### config.mk
export PLATFORM = asap7
export DESIGN_NAME = nvm_access_arbiter
export DESIGN_NICKNAME = d
export VERILOG_FILES = /design/src/rtl/nvm_access_arbiter.sv
export SDC_FILE = /design/constraint.sdc
export NUM_CORES = 1
export LEC_CHECK = 0
export BUFFER_PORTS_ARGS = -buffer_cell BUFx2_ASAP7_75t_R
export CAP_MARGIN = 20
export CORE_MARGIN = 0.5
export CORE_UTILIZATION = 51
export CORNER = BC
export CTS_CLUSTER_SIZE = 10
export DETAILED_ROUTE_END_ITERATION = 10
export PLACE_DENSITY_LB_ADDON = 0.12
export SYNTH_ARGS = -nofsm -noshare
export SYNTH_HDL_FRONTEND = slang
export SYNTH_SLANG_ARGS = --single-unit
### constraint.sdc
# times in ps, capacitances in fF
create_clock -name clk -period 245 [get_ports clk]
set_input_delay 61.25 -clock clk [delete_from_list [all_inputs] [get_ports clk]]
set_output_delay 61.25 -clock clk [all_outputs]
set_load 1 [all_outputs]
### src/rtl/nvm_access_arbiter.sv
// Two-requester arbiter and sequencer for the 256x8 embedded NVM macro wrapper.
// Round-robin grant, one operation in flight, per-transaction timeout,
// reserved opcodes answered with an error and never forwarded to the macro.
module nvm_access_arbiter #(
   parameter int unsigned NBW_DATA   = 8,
   parameter int unsigned NBW_TMO    = 8,
   parameter int unsigned TMO_CYCLES = 200,
   parameter logic [3:0]  OP_RSVD    = 4'hF
) (
   input  logic                clk,
   input  logic                rst_sync,
   input  logic                i_req0_valid,
   output logic                o_req0_ready,
   input  logic [NBW_DATA-1:0] i_req0_addr,
   input  logic [NBW_DATA-1:0] i_req0_data,
   input  logic [3:0]          i_req0_op,
   input  logic                i_req0_region,
   input  logic                i_req1_valid,
   output logic                o_req1_ready,
   input  logic [NBW_DATA-1:0] i_req1_addr,
   input  logic [NBW_DATA-1:0] i_req1_data,
   input  logic [3:0]          i_req1_op,
   input  logic                i_req1_region,
   output logic                o_rsp0_valid,
   output logic [NBW_DATA-1:0] o_rsp0_data,
   output logic                o_rsp0_err,
   output logic                o_rsp1_valid,
   output logic [NBW_DATA-1:0] o_rsp1_data,
   output logic                o_rsp1_err,
   output logic [NBW_DATA-1:0] o_mem_addr,
   output logic [NBW_DATA-1:0] o_mem_data,
   output logic [3:0]          o_mem_op,
   output logic                o_mem_region,
   output logic                o_mem_op_valid,
   input  logic [NBW_DATA-1:0] i_mem_data,
   input  logic                i_mem_valid,
   output logic                o_busy
);

   typedef enum logic [1:0] {ST_IDLE, ST_ISSUE, ST_WAIT, ST_RESP} state_t;

   state_t              state, state_next;
   logic                last_grant;   // 1: req1 won last, so req0 is favoured
   logic                owner;
   logic [NBW_TMO-1:0]  tmo_cnt;
   logic                tmo_hit;

   logic                grant0, grant1, accept, sel_rsvd;
   logic [NBW_DATA-1:0] sel_addr, sel_data;
   logic [3:0]          sel_op;
   logic                sel_region;
   logic                rsp_fire, rsp_owner, rsp_err_c;
   logic [NBW_DATA-1:0] rsp_data_c;

   assign tmo_hit = (tmo_cnt == NBW_TMO'(TMO_CYCLES - 1));

   // Grant selection, next-state and response decision
   always_comb begin
      state_next = state;
      grant0     = 1'b0;
      grant1     = 1'b0;
      accept     = 1'b0;
      sel_addr   = grant1 ? i_req1_addr : i_req0_addr;
      sel_addr   = i_req1_valid & ~grant0 ? i_req1_addr : i_req0_addr;
      sel_data   = '0;
      sel_op     = '0;
      sel_region = 1'b0;
      sel_rsvd   = 1'b0;
      rsp_fire   = 1'b0;
      rsp_owner  = owner;
      rsp_data_c = '0;
      rsp_err_c  = 1'b0;
      unique case (state)
         ST_IDLE: begin
            grant0     = i_req0_valid & (~i_req1_valid | last_grant);
            grant1     = i_req1_valid & (~i_req0_valid | ~last_grant);
            accept     = grant0 | grant1;
            sel_addr   = grant1 ? i_req1_addr   : i_req0_addr;
            sel_data   = grant1 ? i_req1_data   : i_req0_data;
            sel_op     = grant1 ? i_req1_op     : i_req0_op;
            sel_region = grant1 ? i_req1_region : i_req0_region;
            sel_rsvd   = (sel_op == OP_RSVD);
            if (accept) begin
               if (sel_rsvd) begin
                  state_next = ST_RESP;
                  rsp_fire   = 1'b1;
                  rsp_owner  = grant1;
                  rsp_err_c  = 1'b1;
               end else begin
                  state_next = ST_ISSUE;
               end
            end
         end
         ST_ISSUE: state_next = ST_WAIT;
         ST_WAIT: begin
            // completion takes priority over a coincident timeout
            if (i_mem_valid) begin
               state_next = ST_RESP;
               rsp_fire   = 1'b1;
               rsp_data_c = i_mem_data;
            end else if (tmo_hit) begin
               state_next = ST_RESP;
               rsp_fire   = 1'b1;
               rsp_err_c  = 1'b1;
            end
         end
         ST_RESP: state_next = ST_IDLE;
         default: state_next = ST_IDLE;
      endcase
      o_req0_ready = grant0;
      o_req1_ready = grant1;
      o_busy       = (state != ST_IDLE);
   end

   // State register
   always_ff @(posedge clk) begin
      if (rst_sync) state <= ST_IDLE;
      else          state <= state_next;
   end

   // Request capture, timeout counter and registered response strobes
   always_ff @(posedge clk) begin
      if (rst_sync) begin
         last_grant     <= 1'b1;
         owner          <= 1'b0;
         tmo_cnt        <= '0;
         o_mem_addr     <= '0;
         o_mem_data     <= '0;
         o_mem_op       <= '0;
         o_mem_region   <= 1'b0;
         o_mem_op_valid <= 1'b0;
         o_rsp0_valid   <= 1'b0;
         o_rsp0_data    <= '0;
         o_rsp0_err     <= 1'b0;
         o_rsp1_valid   <= 1'b0;
         o_rsp1_data    <= '0;
         o_rsp1_err     <= 1'b0;
      end else begin
         o_mem_op_valid <= accept & ~sel_rsvd;
         if (accept) begin
            owner      <= grant1;
            last_grant <= grant1;
            if (!sel_rsvd) begin
               o_mem_addr   <= sel_addr;
               o_mem_data   <= sel_data;
               o_mem_op     <= sel_op;
               o_mem_region <= sel_region;
            end
         end
         if (state == ST_ISSUE)
            tmo_cnt <= '0;
         else if (state == ST_WAIT && !i_mem_valid && !tmo_hit)
            tmo_cnt <= tmo_cnt + 1'b1;
         o_rsp0_valid <= rsp_fire & ~rsp_owner;
         o_rsp0_data  <= (rsp_fire & ~rsp_owner) ? rsp_data_c : '0;
         o_rsp0_err   <= rsp_fire & ~rsp_owner & rsp_err_c;
         o_rsp1_valid <= rsp_fire & rsp_owner;
         o_rsp1_data  <= (rsp_fire & rsp_owner) ? rsp_data_c : '0;
         o_rsp1_err   <= rsp_fire & rsp_owner & rsp_err_c;
      end
   end

endmodule
==> reports/qor.yml <==
placed_design:
  routabilityCongestion: 0.509
  pre_cts_slack_ps: 15.1
  place_hpwl_um: 485
  placed_cells: 440
  io_buffers: 99
cts:
  clk_pin_slew_ps: 40
  clk_latency_ps: 45
  cts-root-buf: "BUFx2"
  cts_tree: "built"
  htreeDepth: 2
  clk_path_buf_depth: 2
  cts_hold_buf: 0
  cts_buffers: 5
  clock-sinks: 54
floorplan:
  row_count: 30
  die_y_um: 9.37
  core_area_um2: 67.4
  io_pins: 100
  start_util_pct: 53.0
  die_area_um2: 87.7
  die_width_um: 9.37
critical_path:
  worstSetupPathType: "reg -> out"
  required_ps: 184
  worstPathArrival_ps: 175
  cp-end-kind: "output pin"
  cp-start-kind: "register"
  worst-path-max-fanout: 5
sta:
  finalSetupViolCount: 0
  hold_violations: 0
  setup_tns_ps: 0
  fin_crit_sh_pct: 96.6
  rsz0062_at_grt: "no"
  min_period_ps: 237
  fin_hold_ws_ps: 22.3
  fin_ws_ps: 8.44
  final_max_slew_viol_count: 0
  fmaxAchievable_ghz: 4.23
  max_slew_margin_pct: 75.0
  tightest_slew_ps: 79.9
  finalClockSkew_ps: 4.74
cells_and_area:
  area_delta_synth_final_pct: 25.3
  final_cells: 449
  final_common_cell: "BUFx2"
  regArea_um2: 15.8
  final_cell_mix: "BUFx2, DFFHQNx1, INVx1"
  drive_above_1_share_pct: 48.6
  multi_input_area_um2: 16.4
  fillCellCount: 394
  finalNetCount: 443
  diodes: 0
synth:
  yosys.area.top_type: "DFFHQNx1"
  synth_cell_types: 26
  syn-cell-area_um2: 35.7
  synthCells: 286
  seq_area_frac_synth_pct: 44.1
  synth_nets: 341
  avgSynthCellArea_um2: 0.125
  yosysWarnings: 1
  ys_ff_latch: 54
  synth_top_area_share_pct: 44.1
  synthTopCellsByArea: "DFFHQNx1, OA211x2, AND2x2, NAND2x1, AND3x1"
route:
  ant_nets: 0
  drtPass1Iterations: 3
  dr.first_iter.drc_count: 34
  totalWireLength_um: 631
  avgViaCountPerCell: 6.02
  wl_m2_um: 246
  vias: 2704
  drt_drc_violations_left: 0
  route.m3.wl_um: 281
  wl_per_cell_um: 1.41
  wl_m4_um: 64
grt:
  grt_usage_pct: 9.04
  overflow: 0
  grt_pass1_vias: 2606
  grt_max_degree: 30
  grt_pass1_wl_mm: 1.04
pwr:
  power_per_cell_area_nw_per_um2: 17200
  leakage_nw: 27.4
  ir_drop_uv: 4840
run_status:
  run_status: "finished, final reports clean"
worst_hold_path:
  hp-class: "in -> reg"
run:
  maxCapViolations: 0
power by group:
part | switching, mW | internal, mW
clock network | 0.123 | 0.0427
logic | 0.0951 | 0.113
registers | 0.0218 | 0.373
cells by family after synthesis:
family / count (synthesis) / share of synthesized area (%)
XOR/XNOR: 1 / 0.449
AO/OA/AOI/OAI: 67 / 19.6
buffers and inverters: 61 / 10.0
flip-flops: 54 / 44.1
AND/OR/NAND/NOR: 103 / 25.8
per-stage QoR:
stage / total power [mW] / utilization, % / instance area [um^2]
floorplan: 0.565 / - / 35.7
global placement: 0.612 / 65.2 / 43.9
detailed placement: 0.613 / 65.2 / 43.9
CTS: 0.770 / 66.3 / 44.6
global route: 0.790 / 66.4 / 44.7
finish: 0.768 / 66.4 / 44.7
layer usage:
metal	part of all wire [%]	vias up	GRT usage (%)
M7	0	-	0
M6	0	0	0
M5	6.2	0	3.92
M4	10	57	3.33
M3	45	158	16.3
M2	39	1352	20.8
M1	-	1137	-
cell usage after synthesis (all sizes together):
| library cell | number |
|---|---|
| OR5 | 1 |
| OA21 | 8 |
| OA211 | 29 |
| OR3 | 5 |
| NAND2 | 29 |
| XOR2 | 1 |
| AND3 | 27 |
| INV | 49 |
| BUF | 12 |
| AOI21 | 1 |
| AO21 | 26 |
| AND4 | 1 |
| AOI211 | 1 |
| NOR2 | 6 |
| OR4 | 1 |
| NAND3 | 1 |
| OR2 | 4 |
| AND2 | 28 |
| DFFHQN | 54 |
| OAI21 | 2 |
final cells by class:
class | instances | area share [%]
multi-input combinational | 171 | 36.6
sequential | 54 | 35.2
timing repair buffer | 107 | 17.8
inverter | 49 | 4.82
tap | 60 | 3.91
clock buffer | 5 | 0.815
clock inverter | 3 | 0.782
worst paths after layout:
| check | from | endpoint | slack [ps] | cells past startpoint |
|---|---|---|---|---|
| hold reg to reg | tmo_cnt[2] | tmo_cnt[2] | 50 | 2 |
| hold / removal | i_mem_data[1] | o_rsp1_data[1] | 22 | 2 |
| setup / recovery | last_grant | o_req1_ready | 8 | 4 |
| setup reg to reg | last_grant | o_mem_addr[7] | 39 | 7 |
critical path: stages (launching register included):
cell,delay (ps)
DFFHQNx2,55
OAI21x1,22
BUFx3,20
NOR2x1,15
BUFx2,19
state kept, by name (all words and copies together) (netlist names):
signal,flops
o_mem_addr,8
o_mem_data,8
o_rsp0_data,8
o_rsp1_data,8
tmo_cnt,8
o_mem_op,4
state,2
last_grant,1
o_mem_op_valid,1
o_mem_region,1
o_rsp0_err,1
o_rsp0_valid,1
o_rsp1_err,1
o_rsp1_valid,1
owner,1
timing repair:
| action | in CTS | in global routing |
|---|---|---|
| resized for setup | 0 | 1 |
| setup buffers | 0 | 1 |
| hold endpoints to repair | 0 | 0 |
| endpoints found under the setup margin | 0 | 1 |
No activity file was read; power rests on OpenSTA's default activity.
